<file path="src/rtl/spi_master_gen2_if.sv">
// Host-side request/response signals plus the SPI wires of spi_master_gen2.
// The master modport is the DUT view; slave is the view of whatever drives it.
interface spi_master_gen2_if #(
    parameter int unsigned DATA_W = 8,
    parameter int unsigned NUM_CS = 2,
    parameter int unsigned DIV_W  = 8
);
    localparam int unsigned CS_W = (NUM_CS > 1) ? $clog2(NUM_CS) : 1;

    logic              start;
    logic [CS_W-1:0]   cs_sel;
    logic              cpol;
    logic              cpha;
    logic [DIV_W-1:0]  clk_div;
    logic [DATA_W-1:0] d_in;
    logic              Miso;
    logic              Mosi;
    logic              Sclk;
    logic [NUM_CS-1:0] Cs;
    logic [DATA_W-1:0] d_rec;
    logic              busy;
    logic              done;

    modport master (
        input  start, cs_sel, cpol, cpha, clk_div, d_in, Miso,
        output Mosi, Sclk, Cs, d_rec, busy, done
    );

    modport slave (
        output start, cs_sel, cpol, cpha, clk_div, d_in, Miso,
        input  Mosi, Sclk, Cs, d_rec, busy, done
    );
endinterface

</file>
<file path="src/rtl/spi_master_gen2.sv">
// SPI master for all four cpol/cpha modes with a programmable Sclk half-period divider.
// Define SPI_MSB_FIRST_EN to shift MSB first; the default build shifts LSB first.
module spi_master_gen2 #(
    parameter int unsigned DATA_W = 8,
    parameter int unsigned NUM_CS = 2,
    parameter int unsigned DIV_W  = 8
) (
    input logic               clk,
    input logic               rst,
    spi_master_gen2_if.master bus
);
    localparam int unsigned CNT_W = $clog2(2 * DATA_W);

    typedef enum logic [1:0] {StIdle, StLead, StShift, StTrail} state_e;

    state_e            r_state;
    state_e            w_state_d;
    logic [DIV_W-1:0]  r_div_cnt;
    logic [DIV_W-1:0]  r_clk_div;
    logic [CNT_W-1:0]  r_bit_cnt;
    logic [DATA_W-1:0] r_tx;
    logic [DATA_W-1:0] r_rx;
    logic [DATA_W-1:0] r_drec;
    logic [NUM_CS-1:0] r_cs;
    logic              r_cpol;
    logic              r_cpha;
    logic              r_sclk;
    logic              r_mosi;
    logic              r_busy;
    logic              r_done;

    logic              w_sel_ok;
    logic              w_accept;
    logic              w_tick;
    logic              w_last_bit;
    logic              w_leading;
    logic              w_tx_bit;
    logic [DATA_W-1:0] w_tx_shift;
    logic [DATA_W-1:0] w_rx_shift;
    logic              w_din_bit;
    logic [DATA_W-1:0] w_din_shift;

    assign w_sel_ok   = 32'(bus.cs_sel) < NUM_CS;
    assign w_accept   = (r_state == StIdle) && bus.start && w_sel_ok;
    assign w_tick     = (r_state != StIdle) && (r_div_cnt == r_clk_div);
    assign w_last_bit = r_bit_cnt == CNT_W'(2 * DATA_W - 1);
    // Sclk still at its idle level means the coming toggle is a leading edge.
    assign w_leading  = r_sclk == r_cpol;

`ifdef SPI_MSB_FIRST_EN
    assign w_tx_bit    = r_tx[DATA_W-1];
    assign w_tx_shift  = {r_tx[DATA_W-2:0], 1'b0};
    assign w_rx_shift  = {r_rx[DATA_W-2:0], bus.Miso};
    assign w_din_bit   = bus.d_in[DATA_W-1];
    assign w_din_shift = {bus.d_in[DATA_W-2:0], 1'b0};
`else
    assign w_tx_bit    = r_tx[0];
    assign w_tx_shift  = {1'b0, r_tx[DATA_W-1:1]};
    assign w_rx_shift  = {bus.Miso, r_rx[DATA_W-1:1]};
    assign w_din_bit   = bus.d_in[0];
    assign w_din_shift = {1'b0, bus.d_in[DATA_W-1:1]};
`endif

    always_ff @(posedge clk or negedge rst) begin
        if (!rst) begin
            r_state <= StIdle;
        end else begin
            r_state <= w_state_d;
        end
    end

    always_comb begin
        w_state_d = r_state;
        unique case (r_state)
            StIdle:  if (w_accept) w_state_d = StLead;
            StLead:  if (w_tick) w_state_d = StShift;
            StShift: if (w_tick && w_last_bit) w_state_d = StTrail;
            StTrail: if (w_tick) w_state_d = StIdle;
            default: w_state_d = StIdle;
        endcase
    end

    always_ff @(posedge clk or negedge rst) begin
        if (!rst) begin
            r_div_cnt <= '0;
            r_clk_div <= '0;
            r_bit_cnt <= '0;
            r_tx      <= '0;
            r_rx      <= '0;
            r_drec    <= '0;
            r_cs      <= '1;
            r_cpol    <= 1'b0;
            r_cpha    <= 1'b0;
            r_sclk    <= 1'b0;
            r_mosi    <= 1'b0;
            r_busy    <= 1'b0;
            r_done    <= 1'b0;
        end else begin
            r_done <= 1'b0;
            if (w_accept) begin
                r_clk_div <= bus.clk_div;
                r_cpol    <= bus.cpol;
                r_cpha    <= bus.cpha;
                r_cs      <= ~(NUM_CS'(1) << bus.cs_sel);
                r_sclk    <= bus.cpol;
                r_busy    <= 1'b1;
                r_div_cnt <= '0;
                r_bit_cnt <= '0;
                r_rx      <= '0;
                // cpha=0 presents the first bit for the whole lead-in half-period.
                if (!bus.cpha) begin
                    r_mosi <= w_din_bit;
                    r_tx   <= w_din_shift;
                end else begin
                    r_mosi <= 1'b0;
                    r_tx   <= bus.d_in;
                end
            end else if (r_state != StIdle) begin
                r_div_cnt <= w_tick ? '0 : r_div_cnt + 1'b1;
                if (w_tick && (r_state == StShift)) begin
                    r_sclk    <= ~r_sclk;
                    r_bit_cnt <= w_last_bit ? '0 : r_bit_cnt + 1'b1;
                    // Sample edge: leading for cpha=0, trailing for cpha=1.
                    if (w_leading ^ r_cpha) begin
                        r_rx <= w_rx_shift;
                    end else begin
                        r_mosi <= w_tx_bit;
                        r_tx   <= w_tx_shift;
                    end
                end else if (w_tick && (r_state == StTrail)) begin
                    r_cs   <= '1;
                    r_drec <= r_rx;
                    r_done <= 1'b1;
                    r_busy <= 1'b0;
                    r_mosi <= 1'b0;
                end
            end
        end
    end

    assign bus.Mosi  = r_mosi;
    assign bus.Sclk  = r_sclk;
    assign bus.Cs    = r_cs;
    assign bus.d_rec = r_drec;
    assign bus.busy  = r_busy;
    assign bus.done  = r_done;
endmodule

</file>
<file path="src/flat_wrapper.sv">
// flat-port wrapper written by rule: the top's interface ports become plain ports
module spi_master_gen2_flat 
#(
    parameter int unsigned DATA_W = 8,
    parameter int unsigned NUM_CS = 2,
    parameter int unsigned DIV_W  = 8
)
  (clk, rst, bus_start, bus_cs_sel, bus_cpol, bus_cpha, bus_clk_div, bus_d_in, bus_Miso, bus_Mosi, bus_Sclk, bus_Cs, bus_d_rec, bus_busy, bus_done);
  spi_master_gen2_if #(.DATA_W(DATA_W), .NUM_CS(NUM_CS), .DIV_W(DIV_W)) bus_i ();
  input logic clk;
  input logic rst;
  input wire logic [$bits(bus_i.start)-1:0] bus_start;
  input wire logic [$bits(bus_i.cs_sel)-1:0] bus_cs_sel;
  input wire logic [$bits(bus_i.cpol)-1:0] bus_cpol;
  input wire logic [$bits(bus_i.cpha)-1:0] bus_cpha;
  input wire logic [$bits(bus_i.clk_div)-1:0] bus_clk_div;
  input wire logic [$bits(bus_i.d_in)-1:0] bus_d_in;
  input wire logic [$bits(bus_i.Miso)-1:0] bus_Miso;
  output wire logic [$bits(bus_i.Mosi)-1:0] bus_Mosi;
  output wire logic [$bits(bus_i.Sclk)-1:0] bus_Sclk;
  output wire logic [$bits(bus_i.Cs)-1:0] bus_Cs;
  output wire logic [$bits(bus_i.d_rec)-1:0] bus_d_rec;
  output wire logic [$bits(bus_i.busy)-1:0] bus_busy;
  output wire logic [$bits(bus_i.done)-1:0] bus_done;
  assign bus_i.start = bus_start;
  assign bus_i.cs_sel = bus_cs_sel;
  assign bus_i.cpol = bus_cpol;
  assign bus_i.cpha = bus_cpha;
  assign bus_i.clk_div = bus_clk_div;
  assign bus_i.d_in = bus_d_in;
  assign bus_i.Miso = bus_Miso;
  assign bus_Mosi = bus_i.Mosi;
  assign bus_Sclk = bus_i.Sclk;
  assign bus_Cs = bus_i.Cs;
  assign bus_d_rec = bus_i.d_rec;
  assign bus_busy = bus_i.busy;
  assign bus_done = bus_i.done;
  spi_master_gen2 #(.DATA_W(DATA_W), .NUM_CS(NUM_CS), .DIV_W(DIV_W)) u_core (.clk(clk), .rst(rst), .bus(bus_i));
endmodule
</file>
<file path="config.mk">
export PLATFORM = asap7
export DESIGN_NAME = spi_master_gen2_flat
export DESIGN_NICKNAME = d
export VERILOG_FILES = /design/src/rtl/spi_master_gen2_if.sv /design/src/rtl/spi_master_gen2.sv /design/src/flat_wrapper.sv
export SDC_FILE = /design/constraint.sdc
export NUM_CORES = 1
export LEC_CHECK = 0
export BUFFER_PORTS_ARGS = -buffer_cell BUFx2_ASAP7_75t_R
export CORE_UTILIZATION = 40
export CORNER = BC
export DETAILED_ROUTE_END_ITERATION = 16
export GPL_ROUTABILITY_DRIVEN = 1
export PLACE_DENSITY = 0.67
export SYNTH_ARGS = -nofsm -noshare
export SYNTH_HDL_FRONTEND = slang
export SYNTH_SLANG_ARGS = --single-unit
</file>
<file path="constraint.sdc">
# times in ps, capacitances in fF
create_clock -name clk -period 390 [get_ports clk]
set_input_delay 117 -clock clk [delete_from_list [all_inputs] [get_ports clk]]
set_output_delay 117 -clock clk [all_outputs]
set_load 2 [all_outputs]
</file>
==> flow_metrics.tcl, run 1 <==
set metrics [dict create \
    outcome "completed" \
    setup_viol 0 \
    numCtsBuffers 5 \
    setup.worst_path.start_class "flip-flop" \
    syn_to_final_growth_pct 15.2 \
    worst-path-buf-inv 2 \
    use_m4 0.0217 \
    ff2ff_path_depth 5 \
    fmax_ghz 4.08 \
    critical_path.cell_chain "INVx1 > BUFx2" \
    yosysSeqAreaShare 0.492 \
    fin_crit_ps 245 \
    slowest_stage "DFFASRHQNx1" \
    numClockSinks 54 \
    die_w_um 12.2 \
    die_area_um2 149 \
    leakage_nw 22.1 \
    finalHoldViolCount 0 \
    cts_hold_buffers 0 \
    drv_slew 0 \
    cp.required_ps 273 \
    fin_cells 424 \
    final_area_um2 48.0 \
    globalRoutem3Util 0.108 \
    rsz0062_at_grt "false" \
    first_global_vias 2521 \
    root_buffer "BUFx2" \
    postCtsSetupBuffers 0 \
    netlist_instances 266 \
    hold_class "reg2reg" \
    ir_drop_uv 4600 \
    grt_util_all_layers 0.0577 \
    clk-insertion-delay-late_ps 44 \
    tns_ps 0 \
    worstHoldPathCells 1 \
    worstSetupPathType "reg2out" \
    dr.pass1.iters 3 \
    core.rowCount 37 \
    dp_slack_ps 119 \
    fin_crit_sh 0.629 \
    pin_count 37 \
    clkTransAtPathRegs_ps 40 \
    critPathMaxFanout 3 \
    ys.flop_type "DFFASRHQNx1" \
    cts_resized 0 \
    drive_above_1_share 0.297 \
    critPathMaxStageDelay_ps 58 \
    cp_top_family "flip-flops" \
    place_hpwl_um 487 \
    num_antenna_cells 0 \
    holdWs_ps 38.2 \
    grt_max_degree 35 \
    skew_ps 5.81 \
    synth-seq-cells 54 \
    cts_max_level 2 \
    ys_warn_count 1 \
    coreArea_um2 101 \
    synth_cell_types 33 \
    clk_path_buf_depth 2 \
    placed_cell_area_um2 47.3 \
    nNetsFinal 372 \
    worstSetupEndpointType "primary output" \
    setup_slack_ps 145 \
    wl_um 658 \
    syn_area_um2 41.6 \
    cap_violations 0 \
    fill_cells 505 \
    initial_core_util 0.411 \
    avgSynthCellArea_um2 0.157 \
    via_per_inst 6.09 \
    route.detailed.drc 0 \
    cp.depth 2 \
    dp_cells 416 \
    top_usage_layer "M2" \
    async_reset_ff_frac 1.00 \
    cp.arrival_ps 128 \
    die_h_um 12.2 \
    portBuffers 36 \
    cellPowerDensity_nw_per_um2 18700 \
    grtUsagem2 0.137 \
    cts_tree "built" \
    grt_overflow_total 0 \
    drt-initial-drc-count 71 \
    wl_per_cell_um 1.55 \
    place.gp.congestion 0.545 \
    ant_nets 0 \
    vias 2581 \
    slew_headroom 0.628 \
    grt_pass1_wl_um 1130 \
    worstMarginPinSlew_ps 119 \
]
final timing paths:
| check | startpoint | end | slack (ps) |
|---|---|---|---|
| hold reg to reg | u_core.bus.busy | u_core.bus.busy | 38 |
| setup reg to reg | u_core.r_div_cnt[0] | u_core.bus.Cs[0] | 164 |
| min in group asynchronous | rst | u_core.bus.d_rec[5] | 82 |
| max in group asynchronous | rst | u_core.r_clk_div[2] | 238 |
| setup / recovery | u_core.bus.Sclk | bus_Sclk | 145 |
| hold / removal | u_core.bus.busy | u_core.bus.busy | 38 |
flip-flops by register name, indices dropped and copies added (netlist names), 2 cells and up:
name,cells
u_core.bus.Cs,2
u_core.bus.d_rec,8
u_core.r_bit_cnt,4
u_core.r_clk_div,8
u_core.r_div_cnt,8
u_core.r_rx,8
u_core.r_state,2
u_core.r_tx,8
metal layers:
layer  routed length, um  up-vias
M7                     0        -
M6                     0        0
M5                    24        0
M4                    56       20
M3                   308      123
M2                   269     1442
M1                     -      996
per-stage QoR:
stage / utilization / power (mW)
final: 0.473 / 0.897
after global routing: 0.473 / 0.933
after CTS: 0.473 / 0.901
after detailed placement: 0.466 / 0.807
after global placement: 0.466 / 0.802
after floorplan: - / 0.755
layout by cell type (no fill, tap or decap), drive strengths merged:
| master | Yosys | layout |
|---|---|---|
| OR4 | 2 | 2 |
| OA211 | 2 | 2 |
| AO211 | 1 | 1 |
| NAND2 | 22 | 22 |
| TIEHI | 1 | 54 |
| INV | 33 | 36 |
| OA21 | 27 | 27 |
| NAND3 | 1 | 1 |
| XNOR2 | 13 | 13 |
| OR3 | 6 | 6 |
| AOI21 | 5 | 5 |
| DFFASRHQN | 54 | 54 |
| BUF | 15 | 43 |
| AND3 | 9 | 9 |
| NOR2 | 13 | 13 |
| XOR2 | 3 | 3 |
| OR5 | 1 | 1 |
| AO32 | 7 | 7 |
| AND4 | 3 | 3 |
| AND5 | 1 | 1 |
| OAI22 | 16 | 16 |
| AO21 | 17 | 17 |
| OR2 | 1 | 1 |
| OAI21 | 4 | 4 |
| AND2 | 9 | 9 |
Yosys cell counts, types with 5 or more instances:
cell type    instances  area (um^2)
AND2x2               9        0.787
AO32x1               7        0.816
BUFx2                9        0.656
AO21x1              17         1.49
XNOR2x1              5        0.875
AOI21x1              5        0.583
INVx1               33         1.44
DFFASRHQNx1         54         20.5
OAI22x1             16         2.33
NOR2x1              13         1.14
XNOR2x2              8         1.28
OA21x2              27         2.76
NAND2x1             22         1.92
AND3x1               8        0.700
cell families after synthesis:
kind of cell | count (synthesis) | synth area share
xor gates and xnor gates | 16 | 0.0634
DFF | 54 | 0.492
buffers and inverters | 48 | 0.0735
other | 1 | 0.00105
and+or+nand+nor | 68 | 0.157
AOI/OAI and AO/OA | 79 | 0.214
report_power, final:
part           internal [mW]  switching, mW  total, mW
clock                 0.0247         0.0727     0.0973
combinational          0.214          0.190      0.404
sequential             0.310         0.0857      0.396
cell type report:
type | instances | area [um^2] | area share
clock buffers | 5 | 0.365 | 0.00760
clock inverters | 3 | 0.292 | 0.00608
inverters | 33 | 1.44 | 0.0301
multi-input cells | 163 | 18.1 | 0.377
flip-flops and latches | 54 | 20.5 | 0.427
well taps | 74 | 2.16 | 0.0450
tie cells | 54 | 2.36 | 0.0493
repair buffers | 38 | 2.80 | 0.0584
Power figures use the tool's default switching activity.
==> run 2, diff against run 1 <==
- ABC_AREA: not set -> 1
- PLACE_DENSITY: 0.67 -> 0.69
- clock period: 390 -> 210 ps (I/O delays scaled with it)
==> run 2 against run 1 <==
  * Sequential power decreased by 31%
  * Clock power is 120% higher
  * First-iteration DRC count fell by 44%
  * Critical path depth grew 6
  * Largest cell class is now multi-input gates
==> flow_metrics.tcl, run 2 <==
set metrics [dict create \
    r2r_slack_ps 2 \
    ff2ff_path_depth 8 \
    skew_ps 6.25 \
    final_cell_mix "54 x DFFASRHQNx1, 54 x TIEHIx1, 47 x INVx1, 44 x NOR2x1, 42 x BUFx2" \
    root_buffer "BUFx2" \
    synth_top_area_cell "DFFASRHQNx1" \
    cap_violations 0 \
    wl_per_cell_um 1.49 \
    core.rowCount 38 \
    initial_core_util 0.415 \
    grt_pass1_wl_um 1270 \
    dp_slack_ps 0.163 \
    clk_path_buf_depth 2 \
    rsz0062_at_grt "true" \
    syn_area_um2 44.8 \
    worstMarginPinSlew_ps 78.1 \
    clkTransAtPathRegs_ps 37 \
    leakage_nw 33.0 \
    die_w_um 12.6 \
    slew_headroom 0.756 \
    grt_max_degree 23 \
    grt_overflow_total 0 \
    outcome "completed" \
    setup_viol 0 \
    synth_cell_types 30 \
    fin_crit_ps 208 \
    r2r-end "u_core.r_rx[7]" \
    place.gp.congestion 0.530 \
    die_area_um2 158 \
    ant_nets 0 \
    drt-initial-drc-count 40 \
    numCtsBuffers 5 \
    worstSetupEndpointType "flip-flop" \
    netlist.area_leader.share 0.457 \
    drv_slew 0 \
    place_hpwl_um 586 \
    yosys.cell_count.top_type "DFFASRHQNx1" \
    final_area_um2 54.7 \
    cp_top_family "simple AND/OR/NAND/NOR gates" \
    route.detailed.drc 0 \
    critical_path.cell_chain "XOR2x2 > NOR2x1 > NAND2x1 > NOR2x2 > AOI21x1 > BUFx3 > NOR2x2 > OAI21x1" \
    numClockSinks 54 \
    reg2reg_from "u_core.r_div_cnt[7]" \
    ys.flop_type "DFFASRHQNx1" \
    die_h_um 12.6 \
    fill_cells 583 \
    drive_above_1_share 0.251 \
    critPathMaxStageDelay_ps 55 \
    cts_tree "built" \
    fmax_ghz 4.82 \
    netlist_instances 314 \
    crit_top_cell "NOR2x2" \
    dp_cells 495 \
    holdWs_ps 26.6 \
    hold_class "in2async" \
    setup_slack_ps 2.37 \
    cp.arrival_ps 236 \
    async_reset_ff_frac 1.00 \
    worstSetupPathType "reg2reg" \
    synth_area_leaders "DFFASRHQNx1 46%, NOR2x1 8.6%, OAI21x1 7.5%" \
    yosysSeqAreaShare 0.457 \
    first_global_vias 2795 \
    cp.required_ps 239 \
    fin_cells 507 \
    setup.worst_path.start_class "flip-flop" \
    avgSynthCellArea_um2 0.143 \
    placed_cell_area_um2 53.5 \
    finalHoldViolCount 0 \
    wl_um 754 \
    syn_to_final_growth_pct 22.1 \
    cts_max_level 2 \
    via_per_inst 5.72 \
    worst-path-buf-inv 1 \
    portBuffers 36 \
    critPathMaxFanout 8 \
    clk-insertion-delay-late_ps 45 \
    synth_commonest_cells "54 x DFFASRHQNx1, 47 x INVx1, 44 x NOR2x1" \
    nNetsFinal 453 \
    synth-seq-cells 54 \
    coreArea_um2 108 \
    vias 2900 \
    ir_drop_uv 3740 \
    cellPowerDensity_nw_per_um2 9410 \
    grt_util_all_layers 0.0593 \
    slowest_stage "DFFASRHQNx1" \
    pin_count 37 \
    fin_crit_sh 0.989 \
    ys_warn_count 1 \
    num_antenna_cells 0 \
    dr.pass1.iters 2 \
]
## run 2: changes by cell type after synthesis, moves of 6 or more
cell / change
AO32x1: -7
INVx1: +14
OAI22x1: -15
AO21x1: +9
BUFx2: -6
NOR2x1: +31
OAI21x1: +25
AO221x1: +6
NAND2x1: +14
OA21x2: -24
XOR2x2: +6
## run 2: layout make-up
type	count	area, um^2	share of cell area
multi-input combinational	199	21.0	0.385
sequential	54	20.5	0.374
timing repair buffer	66	5.48	0.100
tie	54	2.36	0.0432
inverter	50	2.29	0.0418
tap	76	2.22	0.0405
clock buffer	8	0.846	0.0155
## run 2: through the flow
step | util | TNS (ps) | total power [mW]
6_report | 0.506 | 0 | 0.515
5_1_grt | 0.506 | -30.7 | 0.529
4_1_cts | 0.503 | 0 | 0.517
3_5_place_dp | 0.495 | 0 | 0.311
3_3_place_gp | 0.495 | 0 | 0.311
2_1_floorplan | - | 0 | 0.290
## run 2: kinds of logic after synthesis
family          share of synthesized area
simple gates                        0.229
compound gates                      0.175
buf+inv                            0.0729
flops                               0.457
xor+xnor                           0.0651
other cells                      0.000976
## run 2: report_power, final
group / switching (mW) / internal, mW
clock: 0.120 / 0.0925
sequential: 0 / 0.272
combinational: 0.0218 / 0.00907
## run 2: worst max path at each step
stage                        startpoint              to  slack [ps]  cells after the start
global route        u_core.r_div_cnt[7]  u_core.r_rx[2]          -5                      8
finish              u_core.r_div_cnt[7]  u_core.r_rx[7]           2                      8
CTS                 u_core.r_clk_div[3]  u_core.r_rx[2]           1                      8
detailed placement            bus_start  u_core.r_tx[1]         0.2                      7
floorplan           u_core.r_div_cnt[5]  u_core.r_rx[1]          13                      8
global placement              bus_start  u_core.r_tx[0]           3                      7
## run 2: routing by layer
layer  routed length (um)  global-route usage  vias to the layer above  share of wire
M3                    373               0.119                      101           0.49
M7                      0                   0                        -              0
M4                     48              0.0150                       33          0.064
M1                      -                   -                     1159              -
M5                     23              0.0142                        0          0.031
M2                    308               0.141                     1607           0.41
M6                      0                   0                        0              0
## run 2: what timing repair did
| item | CTS | global route |
|---|---|---|
| setup buffers | 0 | 4 |
| resized for setup | 0 | 0 |
| hold buffers | 0 | 0 |
| endpoints found under the setup margin | 0 | 12 |
## run 2: worst reg2reg max path: stages (launching register included)
cell	delay [ps]
DFFASRHQNx1	55
XOR2x2	30
NOR2x1	9
NAND2x1	16
NOR2x2	14
AOI21x1	14
BUFx3	21
NOR2x2	19
OAI21x1	15
==> run 3, diff against run 2 <==
- ABC_AREA: 1 -> not set
==> run 3 against run 2 <==
  * Count of clock-buffer cells in the layout shrank 3
  * Wire length fell by 9.3%
  * Sequential power grew to 2.6 times the previous value
  * Flip-flop and latch count stayed put
  * Clock power down 9.4%
  * Register-to-register slack better by 3 ps
  * Critical path type unchanged
  * Via count decreased by 7.6%
  * Non-clock buffer count is 13 lower
  * Worst setup slack improved by 2.8 ps
  * Combinational power increased to 27 times the previous value
  * Utilization is 1.5 points lower
  * Die area decreased by 6.0%
==> flow_metrics.tcl, run 3 (synthesis results as in run 1) <==
set metrics [dict create \
    cts_tree "built" \
    grt_max_degree 24 \
    cts_hold_buffers 0 \
    route.detailed.drc 0 \
    numClockSinks 54 \
    wl_um 684 \
    die_h_um 12.2 \
    r2r_slack_ps 5 \
    hold_class "in2async" \
    tns_ps 0 \
    leakage_nw 23.9 \
    cellPowerDensity_nw_per_um2 34900 \
    startpoint "u_core.r_clk_div[7]" \
    fin_crit_sh 0.976 \
    nNetsFinal 387 \
    fmax_ghz 4.88 \
    cts_max_level 2 \
    cp.depth 5 \
    fin_crit_ps 205 \
    pin_count 37 \
    num_antenna_cells 0 \
    clkTransAtPathRegs_ps 40 \
    ff2ff_path_depth 5 \
    worst-path-buf-inv 1 \
    critical_path.cell_chain "XNOR2x1 > AND4x2 > AND5x2 > BUFx6f > OA21x2" \
    grt_util_all_layers 0.0588 \
    numCtsBuffers 5 \
    cp_top_family "simple AND/OR/NAND/NOR gates" \
    grt_pass1_wl_um 1160 \
    postCtsSetupBuffers 0 \
    setup.worst_path.start_class "flip-flop" \
    place.gp.congestion 0.548 \
    skew_ps 5.43 \
    drv_slew 0 \
    cts_resized 0 \
    cap_violations 0 \
    first_global_vias 2602 \
    dr.pass1.iters 3 \
    slowest_stage "DFFASRHQNx1" \
    fin_util 0.491 \
    portBuffers 36 \
    ant_nets 0 \
    cp.required_ps 244 \
    worstSetupEndpointType "flip-flop" \
    drive_above_1_share 0.329 \
    die_w_um 12.2 \
    final_cell_mix "54 x DFFASRHQNx1, 54 x TIEHIx1, 41 x BUFx2, 33 x INVx1, 27 x OA21x2" \
    finalHoldViolCount 0 \
    clk-insertion-delay-late_ps 46 \
    critPathMaxStageDelay_ps 54 \
    worstMarginPinSlew_ps 91.3 \
    root_buffer "BUFx2" \
    worstSetupPathType "reg2reg" \
    cp.arrival_ps 238 \
    via_per_inst 6.10 \
    syn_to_final_growth_pct 19.6 \
    reg2reg_from "u_core.r_clk_div[7]" \
    vias 2680 \
    coreArea_um2 101 \
    clk_path_buf_depth 2 \
    die_area_um2 149 \
    grt_overflow_total 0 \
    cp-endpoint "u_core.bus.d_rec[7]" \
    initial_core_util 0.411 \
    core.rowCount 37 \
    wl_per_cell_um 1.56 \
    setup_viol 0 \
    critPathMaxFanout 17 \
    ir_drop_uv 8440 \
    slew_headroom 0.715 \
    outcome "completed" \
    rsz0062_at_grt "false" \
    drt-initial-drc-count 76 \
    r2r-end "u_core.bus.d_rec[7]" \
    place_hpwl_um 524 \
]
-- run 3: changes by cell type in the layout (fill, tap and decap cells not counted), sizes merged, moves of 9 or more --
cell	change
OAI22	+15
NAND2	-16
BUF	-16
INV	-15
OA21	+24
OAI21	-25
NOR2	-36
AO21	-9
-- run 3: final cells by class --
type                            instances  area (um^2)
Clock buffer                            5        0.365
Clock inverter                          3        0.554
Fill cell                             537         51.6
Inverter                               33         1.44
Multi-Input combinational cell        163         18.1
Sequential cell                        54         20.5
Tap cell                               74         2.16
Tie cell                               54         2.36
Timing Repair Buffer                   53         4.34
-- run 3: worst register-to-register path, stage delays in order, from the launching register on --
cell and delay (ps):
DFFASRHQNx1 54, XNOR2x1 20, AND4x2 35, AND5x2 38, BUFx6f 22, OA21x2 24
-- run 3: worst min-delay path by stage --
stage                              from                  end
finish                              rst  u_core.bus.d_rec[5]
global route                        rst  u_core.bus.d_rec[5]
CTS                                 rst  u_core.bus.d_rec[5]
detailed placement  u_core.r_bit_cnt[3]  u_core.r_bit_cnt[3]
global placement        u_core.bus.busy      u_core.bus.busy
floorplan               u_core.bus.busy      u_core.bus.busy
-- run 3: report_power, final --
group          switching (mW)  internal [mW]  total (mW)
Sequential              0.137          0.576       0.713
Clock                   0.142         0.0493       0.192
Combinational           0.395          0.437       0.832
Total                   0.674           1.06        1.74
-- run 3: per-layer routing --
layer  part of all wire  up-vias  routed length, um  track usage
M2                 0.40     1527                271        0.137
M4                0.079       19                 54       0.0184
M1                    -     1028                  -            -
M5                0.032        0                 22       0.0166
M3                 0.49      106                335        0.117
M7                    0        -                  0            0
M6                    0        0                  0            0
-- run 3: through the flow --
step	area, um^2	total power [mW]	instances	hold WS, ps	setup slack (ps)
floorplan	44.0	1.40	319	37.1	11.1
global placement	48.8	1.54	431	38.7	13.1
detailed placement	48.8	1.55	431	39.2	12.0
CTS	49.8	1.74	439	19.0	4.53
global route	49.8	1.80	439	17.1	0.521
finish	49.8	1.74	439	19.1	5.13
